==> config.mk <==
export PLATFORM = asap7
export DESIGN_NAME = vermi_sequencer
export DESIGN_NICKNAME = d
export VERILOG_FILES = /design/src/rtl/vermi_sequencer_pkg.sv /design/src/rtl/vermi_timeout.sv /design/src/rtl/vermi_sequencer.sv
export SDC_FILE = /design/constraint.sdc
export NUM_CORES = 1
export LEC_CHECK = 0
export ABC_AREA = 1
export BUFFER_PORTS_ARGS = -buffer_cell BUFx4_ASAP7_75t_R
export CAP_MARGIN = 10
export CORE_ASPECT_RATIO = 1.75
export CORE_UTILIZATION = 65
export CORNER = WC
export CTS_BUF_LIST = BUFx8_ASAP7_75t_R
export DETAILED_ROUTE_END_ITERATION = 8
export GPL_TIMING_DRIVEN = 0
export PLACE_DENSITY_LB_ADDON = 0.15
export SLEW_MARGIN = 20
export SYNTH_ARGS = -nofsm -noshare
export SYNTH_HDL_FRONTEND = slang
export SYNTH_SLANG_ARGS = --single-unit
==> constraint.sdc <==
# times in ps, capacitances in fF
create_clock -name clk -period 656 [get_ports clk]
set_input_delay 65.6 -clock clk [delete_from_list [all_inputs] [get_ports clk]]
set_output_delay 65.6 -clock clk [all_outputs]
set_load 3 [all_outputs]
==> src/rtl/vermi_sequencer_pkg.sv <==
// ---------------------------------------------------------------------------
// Vermitypes_pkg
// Shared types for the vermi instruction sequencer. The state enum is kept
// here so trace/debug blocks can decode the sequencer state without
// duplicating the encoding.
// No ports (package).
// ---------------------------------------------------------------------------
package Vermitypes_pkg;

    // Sequencer stages, one per instruction phase plus the bus-timeout trap.
    typedef enum logic [2:0] {
        FETCH     = 3'd0,
        DECODE    = 3'd1,
        EXECUTE   = 3'd2,
        LOAD      = 3'd3,
        STORE     = 3'd4,
        WRITEBACK = 3'd5,
        TRAP      = 3'd6
    } vermi_state_t;

    // Execute-cycle counter covers latencies up to 16 (counts 0..15).
    localparam int EXEC_CNT_W    = 4;
    // Bus wait counter covers timeouts up to 255 cycles.
    localparam int TIMEOUT_CNT_W = 8;

endpackage

==> src/rtl/vermi_timeout.sv <==
// ---------------------------------------------------------------------------
// vermi_timeout
// Counts consecutive bus wait cycles and flags the cycle in which the
// TIMEOUT-th wait cycle occurs.
// Ports:
//   clk        - clock, rising edge
//   reset      - asynchronous active-low reset
//   wait_cycle - bus request outstanding and not acknowledged this cycle
//   expired    - this cycle is the TIMEOUT-th consecutive wait cycle
// ---------------------------------------------------------------------------
module vermi_timeout
    import Vermitypes_pkg::*;
#(
    parameter int TIMEOUT = 1
) (
    input  logic clk,
    input  logic reset,
    input  logic wait_cycle,
    output logic expired
);

    localparam logic [TIMEOUT_CNT_W-1:0] LAST_WAIT = TIMEOUT_CNT_W'(TIMEOUT - 1);

    logic [TIMEOUT_CNT_W-1:0] wait_cnt;

    assign expired = wait_cycle && (wait_cnt == LAST_WAIT);

    // Any cycle that is not a wait cycle is either an acknowledged request
    // (which always changes state) or a stage without a bus request (which
    // was itself entered through a state change), so clearing whenever
    // wait_cycle is low is the same as clearing on every state change.
    // Expiry also clears because the sequencer moves to TRAP.
    always_ff @(posedge clk or negedge reset) begin
        if (!reset) begin
            wait_cnt <= '0;
        end else if (wait_cycle && !expired) begin
            wait_cnt <= wait_cnt + TIMEOUT_CNT_W'(1);
        end else begin
            wait_cnt <= '0;
        end
    end

endmodule

==> src/rtl/vermi_sequencer.sv <==
// ---------------------------------------------------------------------------
// vermi_sequencer
// Multi-cycle instruction sequencer: FETCH -> DECODE -> EXECUTE ->
// (LOAD | STORE | WRITEBACK) -> FETCH, with an optional bus timeout trap and
// a retired-instruction counter.
// Ports:
//   clk            - clock, rising edge
//   reset          - asynchronous active-low reset
//   ready          - bus acknowledge for the current fetch/load/store
//   is_load, is_store, has_rd, is_multicycle - decoded instruction flags
//   valid          - bus request (fetch, load or store in progress)
//   fetch_en .. trap_en - one-hot stage enables
//   exec_last      - final EXECUTE cycle
//   bus_error      - one-cycle pulse in the TRAP cycle after a timeout
//   retired        - retired-instruction count, wraps silently
// ---------------------------------------------------------------------------
module vermi_sequencer
    import Vermitypes_pkg::*;
#(
    parameter int EXEC_LATENCY = 1,
    parameter int TIMEOUT      = 0,
    parameter int COUNT_WIDTH  = 32
) (
    input  logic                   clk,
    input  logic                   reset,
    input  logic                   ready,
    input  logic                   is_load,
    input  logic                   is_store,
    input  logic                   has_rd,
    input  logic                   is_multicycle,
    output logic                   valid,
    output logic                   fetch_en,
    output logic                   decode_en,
    output logic                   execute_en,
    output logic                   load_en,
    output logic                   store_en,
    output logic                   writeback_en,
    output logic                   trap_en,
    output logic                   exec_last,
    output logic                   bus_error,
    output logic [COUNT_WIDTH-1:0] retired
);

    if (EXEC_LATENCY < 1 || EXEC_LATENCY > 16) begin : g_bad_exec_latency
        $error("vermi_sequencer: EXEC_LATENCY must be in 1..16");
    end
    if (TIMEOUT < 0 || TIMEOUT > 255) begin : g_bad_timeout
        $error("vermi_sequencer: TIMEOUT must be in 0..255");
    end
    if (COUNT_WIDTH < 8 || COUNT_WIDTH > 64) begin : g_bad_count_width
        $error("vermi_sequencer: COUNT_WIDTH must be in 8..64");
    end

    localparam logic [EXEC_CNT_W-1:0]  EXEC_LAST_CNT = EXEC_CNT_W'(EXEC_LATENCY - 1);
    localparam logic [COUNT_WIDTH-1:0] RETIRE_ONE    = COUNT_WIDTH'(1);

    vermi_state_t          state;
    logic [EXEC_CNT_W-1:0] exec_cnt;
    logic                  timeout_hit;

    assign fetch_en     = (state == FETCH);
    assign decode_en    = (state == DECODE);
    assign execute_en   = (state == EXECUTE);
    assign load_en      = (state == LOAD);
    assign store_en     = (state == STORE);
    assign writeback_en = (state == WRITEBACK);
    assign trap_en      = (state == TRAP);
    assign valid        = fetch_en | load_en | store_en;

    // Single-cycle ops finish in their first EXECUTE cycle regardless of the
    // counter; multi-cycle ops finish once the counter has walked up to
    // EXEC_LATENCY-1.
    assign exec_last = execute_en & (~is_multicycle | (exec_cnt == EXEC_LAST_CNT));

    // The wait counter only exists when a timeout is configured; otherwise
    // the sequencer simply waits for ready forever.
    if (TIMEOUT > 0) begin : g_timeout
        vermi_timeout #(
            .TIMEOUT (TIMEOUT)
        ) u_timeout (
            .clk        (clk),
            .reset      (reset),
            .wait_cycle (valid & ~ready),
            .expired    (timeout_hit)
        );
    end else begin : g_no_timeout
        assign timeout_hit = 1'b0;
    end

    // Sequencer FSM. ready is tested before timeout_hit in every bus stage
    // so an acknowledge arriving on the expiry cycle still completes
    // normally. retired counts every completed instruction as it returns to
    // FETCH; the TRAP -> FETCH path abandons the instruction and is not
    // counted.
    always_ff @(posedge clk or negedge reset) begin
        if (!reset) begin
            state     <= FETCH;
            exec_cnt  <= '0;
            retired   <= '0;
            bus_error <= 1'b0;
        end else begin
            bus_error <= 1'b0;
            case (state)
                FETCH: begin
                    if (ready) begin
                        state <= DECODE;
                    end else if (timeout_hit) begin
                        state     <= TRAP;
                        bus_error <= 1'b1;
                    end
                end
                DECODE: begin
                    state    <= EXECUTE;
                    exec_cnt <= '0;
                end
                EXECUTE: begin
                    if (exec_last) begin
                        if (is_load) begin
                            state <= LOAD;
                        end else if (is_store) begin
                            state <= STORE;
                        end else if (has_rd) begin
                            state <= WRITEBACK;
                        end else begin
                            state   <= FETCH;
                            retired <= retired + RETIRE_ONE;
                        end
                    end else begin
                        exec_cnt <= exec_cnt + EXEC_CNT_W'(1);
                    end
                end
                LOAD: begin
                    if (ready) begin
                        state <= WRITEBACK;
                    end else if (timeout_hit) begin
                        state     <= TRAP;
                        bus_error <= 1'b1;
                    end
                end
                STORE: begin
                    if (ready) begin
                        state   <= FETCH;
                        retired <= retired + RETIRE_ONE;
                    end else if (timeout_hit) begin
                        state     <= TRAP;
                        bus_error <= 1'b1;
                    end
                end
                WRITEBACK: begin
                    state   <= FETCH;
                    retired <= retired + RETIRE_ONE;
                end
                TRAP: begin
                    state <= FETCH;
                end
                default: begin
                    state <= FETCH;
                end
            endcase
        end
    end

endmodule

After elaboration in Yosys (flattened, before gate mapping)
Cells that the tools add are included.
- $add $sub $neg: 2
- eq/ne operators: 14
- mux-type cells: 16
- bitwise logic cells: 5
- reductions and logical operators: 7
- operators with widths (operator ; number):
    32-bit two-way mux ; 5
    32-bit case mux with 3 select lines ; 1
    32-bit by 1-bit adder with 32-bit output (second input constant) ; 1
    3-bit two-way mux ; 7
    3-bit case mux with 5 select lines ; 1
    2-bit != test (second input constant) ; 7
    3-bit equality test (second input constant) ; 3
    4-bit case mux with 2 select lines ; 1
    3-bit by 2-bit equality test with 1-bit output (second input constant) ; 2
    6-bit AND reduction ; 1
    4-bit by 1-bit adder with 4-bit output (second input constant) ; 1
    4-bit logical NOT ; 1
    4-bit two-way mux ; 1
    4-bit AND reduction ; 1
    3-bit by 1-bit equality test with 1-bit output (second input constant) ; 1
    3-bit logical NOT ; 1
    1-bit OR ; 3
    3-bit nonzero test ; 1
    2-bit by 1-bit != test with 1-bit output (second input constant) ; 1
    2-bit AND reduction ; 1
    2-bit nonzero test ; 1
    1-bit bitwise AND ; 1
    1-bit inverter ; 1
- register bits: 39
- input bits: 7
- output and inout port bits: 42
- word-level logic and storage cells: 47

Depth between registers and ports, before layout
Gate-level depths: netlist of run 1.
- depth after elaboration: 6
- depth in mapped cells: 10
- depth with buffers taken out: 8

Worst setup path before layout of run 1
OpenSTA, ideal clock, no wires.
- path kind: register to register
- start: reg state[1]
- end: reg retired[2]
- setup time: 37.9 ps
- data arrival time: 384.1 ps
- setup slack: 234.0 ps
- cell stages (with the launch flop): 10
- path buffers: 1
- cell sequence: DFFASRHQNx1 INVx3 NAND3x2 INVx4 NOR2x2 NAND2x2 NAND2x2 BUFx6f NOR2x1 AOI21x1
- cells in the longest elaborated chain, start to end: 4
- ends and longest elaborated chain (element ; line ; RTL):
    start, declared ; vermi_sequencer.sv:57 ; vermi_state_t state;
    start signal, assigned ; vermi_sequencer.sv:97 ; state <= FETCH;
    start signal, assigned ; vermi_sequencer.sv:106 ; state <= DECODE;
    start signal, assigned ; vermi_sequencer.sv:108 ; state <= TRAP;
    3-bit by 2-bit equality test with 1-bit output * ; vermi_sequencer.sv:63 ; assign execute_en = (state == EXECUTE);
    named net execute_en ; vermi_sequencer.sv:34 ; output logic execute_en,
    1-bit bitwise AND ; vermi_sequencer.sv:73 ; assign exec_last = execute_en & (~is_multicycle | (exec_cnt == EXEC_LAST_CNT));
    2-bit by 1-bit != test with 1-bit output (no source line) ; -- ;
    6-bit AND reduction (no source line) ; -- ;
    end signal, assigned ; vermi_sequencer.sv:126 ; retired <= retired + RETIRE_ONE;
    end signal, assigned ; vermi_sequencer.sv:143 ; retired <= retired + RETIRE_ONE;
    end signal, assigned ; vermi_sequencer.sv:151 ; retired <= retired + RETIRE_ONE;
    end, declared ; vermi_sequencer.sv:41 ; output logic [COUNT_WIDTH-1:0] retired
Mark *: on every way through the listed nets, which the timed path passes. The rest lies on a longest branch.
A chain may end at the register's enable or synchronous reset.

Worst setup path after layout of run 1
- start: reg state[1]
- end: out exec_last
- cells in the longest elaborated chain, start to end: 2
- ends and longest elaborated chain (element ; line ; RTL):
    3-bit by 2-bit equality test with 1-bit output ; vermi_sequencer.sv:63 ;
    1-bit bitwise AND ; vermi_sequencer.sv:73 ;
    end, declared ; vermi_sequencer.sv:39 ; output logic exec_last,
Every way passes these cells.

==> flow_summary.toml, run 1 <==
[cts]
root_buffer = "BUFx8"
clock_path_buffers = 2
cts.sinks = 39
clk_pin_slew_ps = 24
cts-buffers-inserted = 5
cts_resized = 0
cts_tree = "done"
h-tree-depth = 2
holdBufCountCts = 0
clkLatencyLatePin_ps = 68
post-cts-setup-buffers = 0

[sta]
final.min_clock_period_ps = 462
final.setup.tns_ps = 0
setup_viol = 0
rsz0062_at_grt = "false"
slew_headroom_pct = 53.7
timing.final.ws_setup_ps = 194
hold_viol = 0
whs_ps = 17.2
skew_ps = 3.49
worstMarginPinSlew_ps = 148
max_freq_mhz = 2160
slew_violations = 0
fin_crit_sh_pct = 70.4

[route]
vias = 3132
wl_per_cell_um = 1.65
topRoutingLayerUsed = "M5"
via_per_inst = 5.80
antenna_left = 0
first_pass_iters = 3
wl_m3_um = 558
drt_iter0_drc = 61
m2_length_um = 256
routed_wl_um = 893
dr_wl_m4_um = 53
drc_errors = 0

[final_layout]
antennaDiodeCount = 0
stdcell_area_um2 = 56.7
finish.utilization_pct = 80.4
fin_cells = 540
syn2layout_area_growth_pct = 21.5
layout-drive-gt1-share_pct = 26.4
nets = 464

[place]
gp_congestion = 0.540
dp_cells = 532
port_buffers = 47
hpwl_um = 743
placed_cell_area_um2 = 55.5
preCtsSetupSlack_ps = 197

[floorplanning]
core_area_um2 = 70.5
die_w_um = 8.40
dieArea_um2 = 111
dieHeight_um = 13.2
rows = 41
start_util_pct = 66.1
io-pin-count = 49

[synthesis]
syn_inst = 365
async_flop_share_pct = 100
ys_types = 30
synth.yosys.warnings = 1
ys.flop_type = "DFFASRHQNx1"
avgSynthCellArea_um2 = 0.128
synth_seq_cells = 39
syn_area_um2 = 46.7
yosysSeqAreaShare_pct = 31.7

[setup_path]
worstPathRequired_ps = 590
critPathTopFamily = "flip-flops"
start_kind = "flop"
slowest_delay_ps = 129
cp_num_buf_inv = 3
crit_path_cell_trace = "INVx3 > NAND3x2 > INVx4 > AND2x2 > BUFx4"
reg2reg_depth = 8
worstSetupPathDepth = 5
slowest_stage = "DFFASRHQNx1"
worstSetupPathType = "flop to primary output"
worst_ep_arrival_time_ps = 396
crit_fanout = 5
crit_path_end_kind = "primary output"

[status]
status = "finished, final reports clean"

[global_route]
grt_usage_pct = 10.5
grt.overflow.total = 0
grt_max_degree = 40
grt_pass1_vias = 3113
grt_pass1_wl_um = 1450

[power_and_ir_drop]
power_mw = 0.385
ir_worst_vdd_v = 0.00261
leakagePower_nw = 649
powerDensity_nw_per_um2 = 6800

[hold_path]
min_delay_path_depth = 2
hp-class = "primary input to flop"

[job]
maxCapViolations = 0
[cells in the final DEF, fill, tap and decap left out, types with 2 or more instances in the layout]
master / Yosys / routed
AND3x1: 5 / 5
BUFx4f: 3 / 3
NAND2x1: 73 / 73
BUFx8: 0 / 6
TIEHIx1: 1 / 39
DFFASRHQNx1: 39 / 39
AOI21x1: 17 / 17
BUFx6f: 4 / 4
NOR2x2: 5 / 5
XOR2x2: 19 / 19
BUFx4: 0 / 47
INVx1: 47 / 47
INVx3: 2 / 3
INVx2: 2 / 3
NAND3x1: 8 / 8
NAND2x2: 4 / 4
OA21x2: 3 / 3
BUFx2: 2 / 2
NOR2x1: 65 / 65
BUFx12f: 2 / 2
AO21x1: 6 / 6
AND2x2: 16 / 16
OAI21x1: 25 / 25
NOR3x1: 9 / 9
[where the power goes]
part	internal (mW)	leakage, nW	total (mW)	switching, mW
sequential	0.0748	79.0	0.102	0.0272
combinational	0.103	548	0.238	0.135
clock	0.0251	21.6	0.0447	0.0196
[final timing paths]
path	startpoint	to	slack (ps)
max reg2reg	state[1]	retired[17]	196
min in group asynchronous	reset	retired[29]	23
max	state[1]	exec_last	194
max in group asynchronous	reset	retired[11]	593
min reg2reg	retired[2]	retired[2]	99
min	ready	state[0]	17
[sequential cells by signal, indices dropped and copies added (netlist names)]
register and cells:
retired 32, exec_cnt 4, state 3
[worst reg2reg max path: cells and delay by family (launching register included)]
kind / cells / stage delay, ps
DFF: 1 / 129
AOI/OAI and AO/OA: 1 / 23
buffers and inverters: 3 / 114
and+or+nand+nor: 4 / 164
[final cells by class]
class	count	area, um^2
buffer	11	1.60
clock buffer	6	1.05
clock inverter	2	0.131
fill	371	13.9
inverter	52	2.41
multi-input combinational	261	27.8
sequential	39	14.8
tap	82	2.39
tie	40	1.75
timing repair buffer	47	4.80
[metal layers]
metal | GRT usage, % | up-vias
M5 | 3.17 | 0
M4 | 2.54 | 31
M7 | 0 | -
M1 | - | 1248
M6 | 0 | 0
M2 | 18.2 | 1721
M3 | 26.4 | 132
[cells in the mapped netlist, types with 4 or more instances]
library cell | n | area (um^2)
NOR2x1 | 65 | 5.69
OAI21x1 | 25 | 2.92
NAND2x2 | 4 | 0.583
NOR2x2 | 5 | 0.729
BUFx6f | 4 | 0.583
DFFASRHQNx1 | 39 | 14.8
NAND2x1 | 73 | 6.39
XOR2x2 | 19 | 3.05
AND3x1 | 5 | 0.437
NOR3x1 | 9 | 1.44
INVx1 | 47 | 2.06
AO21x1 | 6 | 0.525
AOI21x1 | 17 | 1.98
AND2x2 | 16 | 1.40
NAND3x1 | 8 | 1.28
[cell families (layout without fill, tap and decap cells)]
family / count (synthesis) / after routing / synth area share (%)
AND/OR/NAND/NOR: 189 / 189 / 40.0
buffers and inverters: 63 / 118 / 8.59
AO/OA/AOI/OAI: 52 / 52 / 12.6
flip-flops: 39 / 39 / 31.7
XOR/XNOR: 20 / 20 / 6.91
other: 2 / 40 / 0.188
No activity file was read; power rests on OpenSTA's default activity.
==> inputs of run 2 (changes only) <==
- CORE_UTILIZATION: 65 -> 60
- clock period: 656 -> 470 ps (I/O delays scaled with it)
==> run 2 against run 1 <==
Register-to-register slack lost 170 ps. Clock power grew 41%. Routed wire length grew 1.2%. Hold slack lost 12 ps. Die area grew 6.7%. First-iteration DRC count shrank 79%. Sequential power grew 40%. Non-clock buffer count grew 2. Via count shrank 1.1%. Critical endpoint is now retired[31]. Critical path depth grew 2. Largest power group unchanged. Final cell count grew 0.74%.
==> flow_summary.toml, run 2 (same netlist as run 1, synthesis figures left out) <==
[power_and_ir_drop]
ir_worst_vdd_v = 0.00401
power_mw = 0.541
leakagePower_nw = 653
powerDensity_nw_per_um2 = 9500

[floorplanning]
dieHeight_um = 13.7
die_w_um = 8.67
rows = 42
io-pin-count = 49
dieArea_um2 = 118
start_util_pct = 62.5
core_area_um2 = 74.7

[place]
port_buffers = 47
gp_congestion = 0.568
hpwl_um = 743
placed_cell_area_um2 = 55.6

[setup_path]
slowest_delay_ps = 114
worstSetupPathType = "flop to flop"
crit_path_cell_trace = "NOR2x2 > NAND2x1 > NOR2x1 > AND2x2 > NAND2x1 > NOR3x1 > NOR2x1"
worstPathRequired_ps = 511
start_kind = "flop"
slowest_stage = "DFFASRHQNx1"
worst_ep_arrival_time_ps = 487
crit_fanout = 6
crit_path_end_kind = "flop"

[route]
routed_wl_um = 904
drt_iter0_drc = 13
first_pass_iters = 3
antenna_left = 0
drc_errors = 0
via_per_inst = 5.69
wl_per_cell_um = 1.66
vias = 3096

[status]
status = "finished, final reports clean"

[global_route]
grt_pass1_wl_um = 1460
grt_util_m3_pct = 25.8
globalRoutem2Util_pct = 16.1
grt_pass1_vias = 3142
grt.overflow.total = 0
grt_max_degree = 40
grt_use_m4_pct = 2.40
grt_usage_pct = 9.97
busiest_layer = "M3"

[sta]
slew_headroom_pct = 53.1
hold_viol = 0
rsz0062_at_grt = "false"
setup_viol = 0
worstMarginPinSlew_ps = 150
skew_ps = 3.29
final.setup.tns_ps = 0
max_freq_mhz = 2240
final.min_clock_period_ps = 446
fin_crit_sh_pct = 94.8
slew_violations = 0

[final_layout]
regArea_um2 = 14.8
nets = 466
final_common_cell = "NAND2x1"
multi_input_area_um2 = 27.8
top_register = "retired"
stdcell_area_um2 = 57.0
reg.largest.list = "retired x32, exec_cnt x4, state x3"
largest_reg_flops = 32
fill_cells = 419
final_cell_mix = "NAND2x1 (73), NOR2x1 (65), INVx1 (47), BUFx4 (47)"
syn2layout_area_growth_pct = 22.1
antennaDiodeCount = 0
layout-drive-gt1-share_pct = 26.7

[cts]
cts.sinks = 39
cts-buffers-inserted = 5
clock_path_buffers = 2
cts_resized = 0
cts_tree = "done"
clkLatencyLatePin_ps = 69
root_buffer = "BUFx8"
h-tree-depth = 2
clk_pin_slew_ps = 24

[hold_path]
hp-class = "primary input to asynchronous set/reset pin"

[job]
maxCapViolations = 0
## run 2: changes by cell type in the layout (fill, tap and decap cells not counted)
cell / change
BUFx2: +1
BUFx6f: +1
## run 2: final timing paths
path                       startpoint          end  slack, ps  cells past startpoint
max                        retired[0]  retired[31]         24                      7
min                             reset  retired[18]          5                      1
max reg2reg                retired[0]  retired[31]         24                      7
min reg2reg                retired[2]   retired[2]         99                      1
max in group asynchronous       reset   retired[5]        424                      1
min in group clk                ready     state[0]         22                      3
## run 2: what timing repair did
| item | in CTS | in global routing |
|---|---|---|
| hold endpoints to repair | 1 | 0 |
| endpoints found under the setup margin | 0 | 10 |
| setup buffers | 0 | 1 |
| hold buffers | 1 | 0 |
## run 2: critical path, delay by kind of cell (launching register included)
kind	cells	cell delay, ps
simple gates	7	301
flops	1	114
## run 2: per-layer routing
layer | wire, um | part of all wire, %
M3 | 555 | 61
M7 | 0 | 0
M2 | 269 | 30
M5 | 30 | 3.3
M6 | 0 | 0
M4 | 48 | 5.3
## run 2: power by group
part / internal [mW] / leakage [nW] / switching [mW]
clock network: 0.0350 / 21.6 / 0.0280
registers: 0.104 / 79.0 / 0.0382
logic: 0.146 / 552 / 0.189
## run 2: final cells by class
type | count | area share, %
Multi-Input combinational cell | 261 | 48.8
Inverter | 52 | 4.22
Tie cell | 40 | 3.07
Timing Repair Buffer | 49 | 8.80
Tap cell | 84 | 4.30
Buffer | 11 | 2.82
Sequential cell | 39 | 26.0
Clock inverter | 2 | 0.230
Clock buffer | 6 | 1.84
## run 2: through the flow
step	util, %	cells	setup slack [ps]	hold slack (ps)
3_3_place_gp	74.4	534	16.9	73.7
3_5_place_dp	74.4	534	11.9	74.3
5_1_grt	76.2	544	3.37	6.75
4_1_cts	76.1	543	9.89	7.76
2_1_floorplan	-	403	48.0	18.8
6_report	76.2	544	24.4	5.27
==> inputs of run 3 (changes only) <==
- CORE_UTILIZATION: 60 -> 54
- CTS_BUF_LIST: BUFx8_ASAP7_75t_R -> BUFx4_ASAP7_75t_R BUFx8_ASAP7_75t_R
- clock period: 470 -> 400 ps (I/O delays scaled with it)
==> run 3 against run 2 <==
The flow now finishes with violations (setup timing). Non-clock buffer count grew 51. Sequential share of layout area shrank 2.8 points. Clock power decreased by 14%. First-iteration DRC count rose by 150%. Sequential cell count is the same. Combinational power rose by 58%. Routed wire length grew 14%. Final cell count grew 10%. Sequential power increased by 10%. Final area grew 12%. Die area grew 9.0%. Largest power group unchanged.
==> flow_summary.toml, run 3 (same netlist as run 1, synthesis figures left out) <==
[final_layout]
reg.largest.list = "retired x32, exec_cnt x4, state x3"
antennaDiodeCount = 0
fill_cells = 466
top_register = "retired"
regArea_um2 = 14.8
final_common_cell = "NOR2x1"
syn2layout_area_growth_pct = 36.8
final_cell_mix = "NOR2x1 (59), NAND2x1 (54), BUFx4 (50), INVx1 (45)"
multi_input_area_um2 = 29.8
layout-drive-gt1-share_pct = 40.5
stdcell_area_um2 = 63.8
nets = 517
largest_reg_flops = 32
fin_cells = 601

[setup_path]
reg2reg_to = "retired[16]"
worstSetupPathDepth = 10
worstSetupPathType = "flop to flop"
worst_ep_arrival_time_ps = 475
worstPathRequired_ps = 455
r2r_start = "state[1]"
critPathTopFamily = "simple AND/OR/NAND/NOR gates"
crit_path_start = "state[1]"
crit_path_end_kind = "flop"
r2r_setup_slack_ps = -20
reg2reg_depth = 10
crit_fanout = 5
start_kind = "flop"
cp_num_buf_inv = 4
slowest_delay_ps = 112
slowest_stage = "DFFASRHQNx1"
crit_end = "retired[16]"
crit_path_frequent_cell = "NAND2x2"
crit_path_cell_trace = "INVx3 > NAND3x2 > INVx4 > NOR2x2 > NAND2x2 > NAND2x2 > BUFx6f > BUFx12f > NAND2x2 > OAI21x1"

[sta]
fin_crit_sh_pct = 105
skew_ps = 5.12
hold_viol = 0
rsz0062_at_grt = "true"
final.setup.tns_ps = -463
setup_viol = 33
slew_headroom_pct = 54.3
timing.final.ws_setup_ps = -20.3
worstMarginPinSlew_ps = 146
final.min_clock_period_ps = 420
max_freq_mhz = 2380
slew_violations = 0

[route]
wl_m3_um = 645
first_pass_iters = 3
routed_wl_um = 1030
wl_per_cell_um = 1.72
via_per_inst = 5.73
drt_iter0_drc = 32
drc_errors = 0
m2_length_um = 286
vias = 3446
antenna_left = 0
dr_wl_m4_um = 70

[place]
hpwl_um = 758
gp_congestion = 0.566
dp_cells = 540
placed_cell_area_um2 = 56.2
port_buffers = 47
preCtsSetupSlack_ps = -60.2

[floorplanning]
dieHeight_um = 14.3
rows = 45
start_util_pct = 55.1
dieArea_um2 = 129
die_w_um = 9.03
core_area_um2 = 84.6
io-pin-count = 49

[cts]
h-tree-depth = 2
cts-buffers-inserted = 5
cts_tree = "done"
clock_path_buffers = 2
root_buffer = "BUFx4"
cts.sinks = 39
clkLatencyLatePin_ps = 83
clk_pin_slew_ps = 37

[power_and_ir_drop]
power_mw = 0.745
leakagePower_nw = 784
powerDensity_nw_per_um2 = 11700
ir_worst_vdd_v = 0.00317

[global_route]
grt_pass1_wl_um = 1650
grt_pass1_vias = 3500
grt_max_degree = 40
grt_usage_pct = 10.3
grt.overflow.total = 0

[job]
maxCapViolations = 0

[hold_path]
hp-class = "primary input to asynchronous set/reset pin"

[status]
violations = "setup timing"
status = "finished with violations"
run 3: cell count changes in the layout (fill, tap and decap cells not counted), sizes merged:
cell / before / now
BUF: 66 / 117
run 3: routing by layer:
metal,part of all wire (%),track usage [%],vias up
M7,0,0,-
M6,0,0,0
M5,3.1,3.31,0
M4,6.8,2.67,36
M3,62,26.3,147
M2,28,16.4,1912
M1,-,-,1351
run 3: how the worst min path moves through the flow:
stage          startpoint          end  slack (ps)  depth (start not counted)
2_1_floorplan       reset  exec_cnt[0]          12                          0
3_3_place_gp        ready     state[0]          67                          2
3_5_place_dp        ready     state[0]          67                          2
4_1_cts             reset  retired[15]           4                          2
5_1_grt             reset  retired[15]           4                          2
6_report            reset  retired[15]           3                          2
run 3: where the power goes:
part | total, mW | switching (mW) | internal, mW
clock network | 0.0542 | 0.0314 | 0.0228
registers | 0.158 | 0.0363 | 0.122
logic | 0.532 | 0.280 | 0.251
total | 0.745 | 0.348 | 0.396
run 3: what timing repair did:
item | CTS | global route
setup buffers | 33 | 14
setup endpoints to repair | 41 | 43
pin swaps | 10 | 16
hold buffers | 4 | 0
endpoints found under the hold margin | 41 | 0
gates cloned | 5 | 0
resized for setup | 38 | 19
run 3: area by class of cell:
class	count	area share (%)
inverter	52	3.82
tap	90	4.11
clock inverter	2	0.229
tie	40	2.74
timing repair buffer	103	15.8
clock buffer	6	0.960
multi-input combinational	261	46.7
sequential	39	23.2
buffer	8	2.45
run 3: per-stage QoR:
step           util [%]  hold WS (ps)
2_1_floorplan         -          11.8
3_3_place_gp       66.4          67.2
3_5_place_dp       66.4          67.5
4_1_cts            73.6          3.52
5_1_grt            75.4          3.74
6_report           75.4          3.26
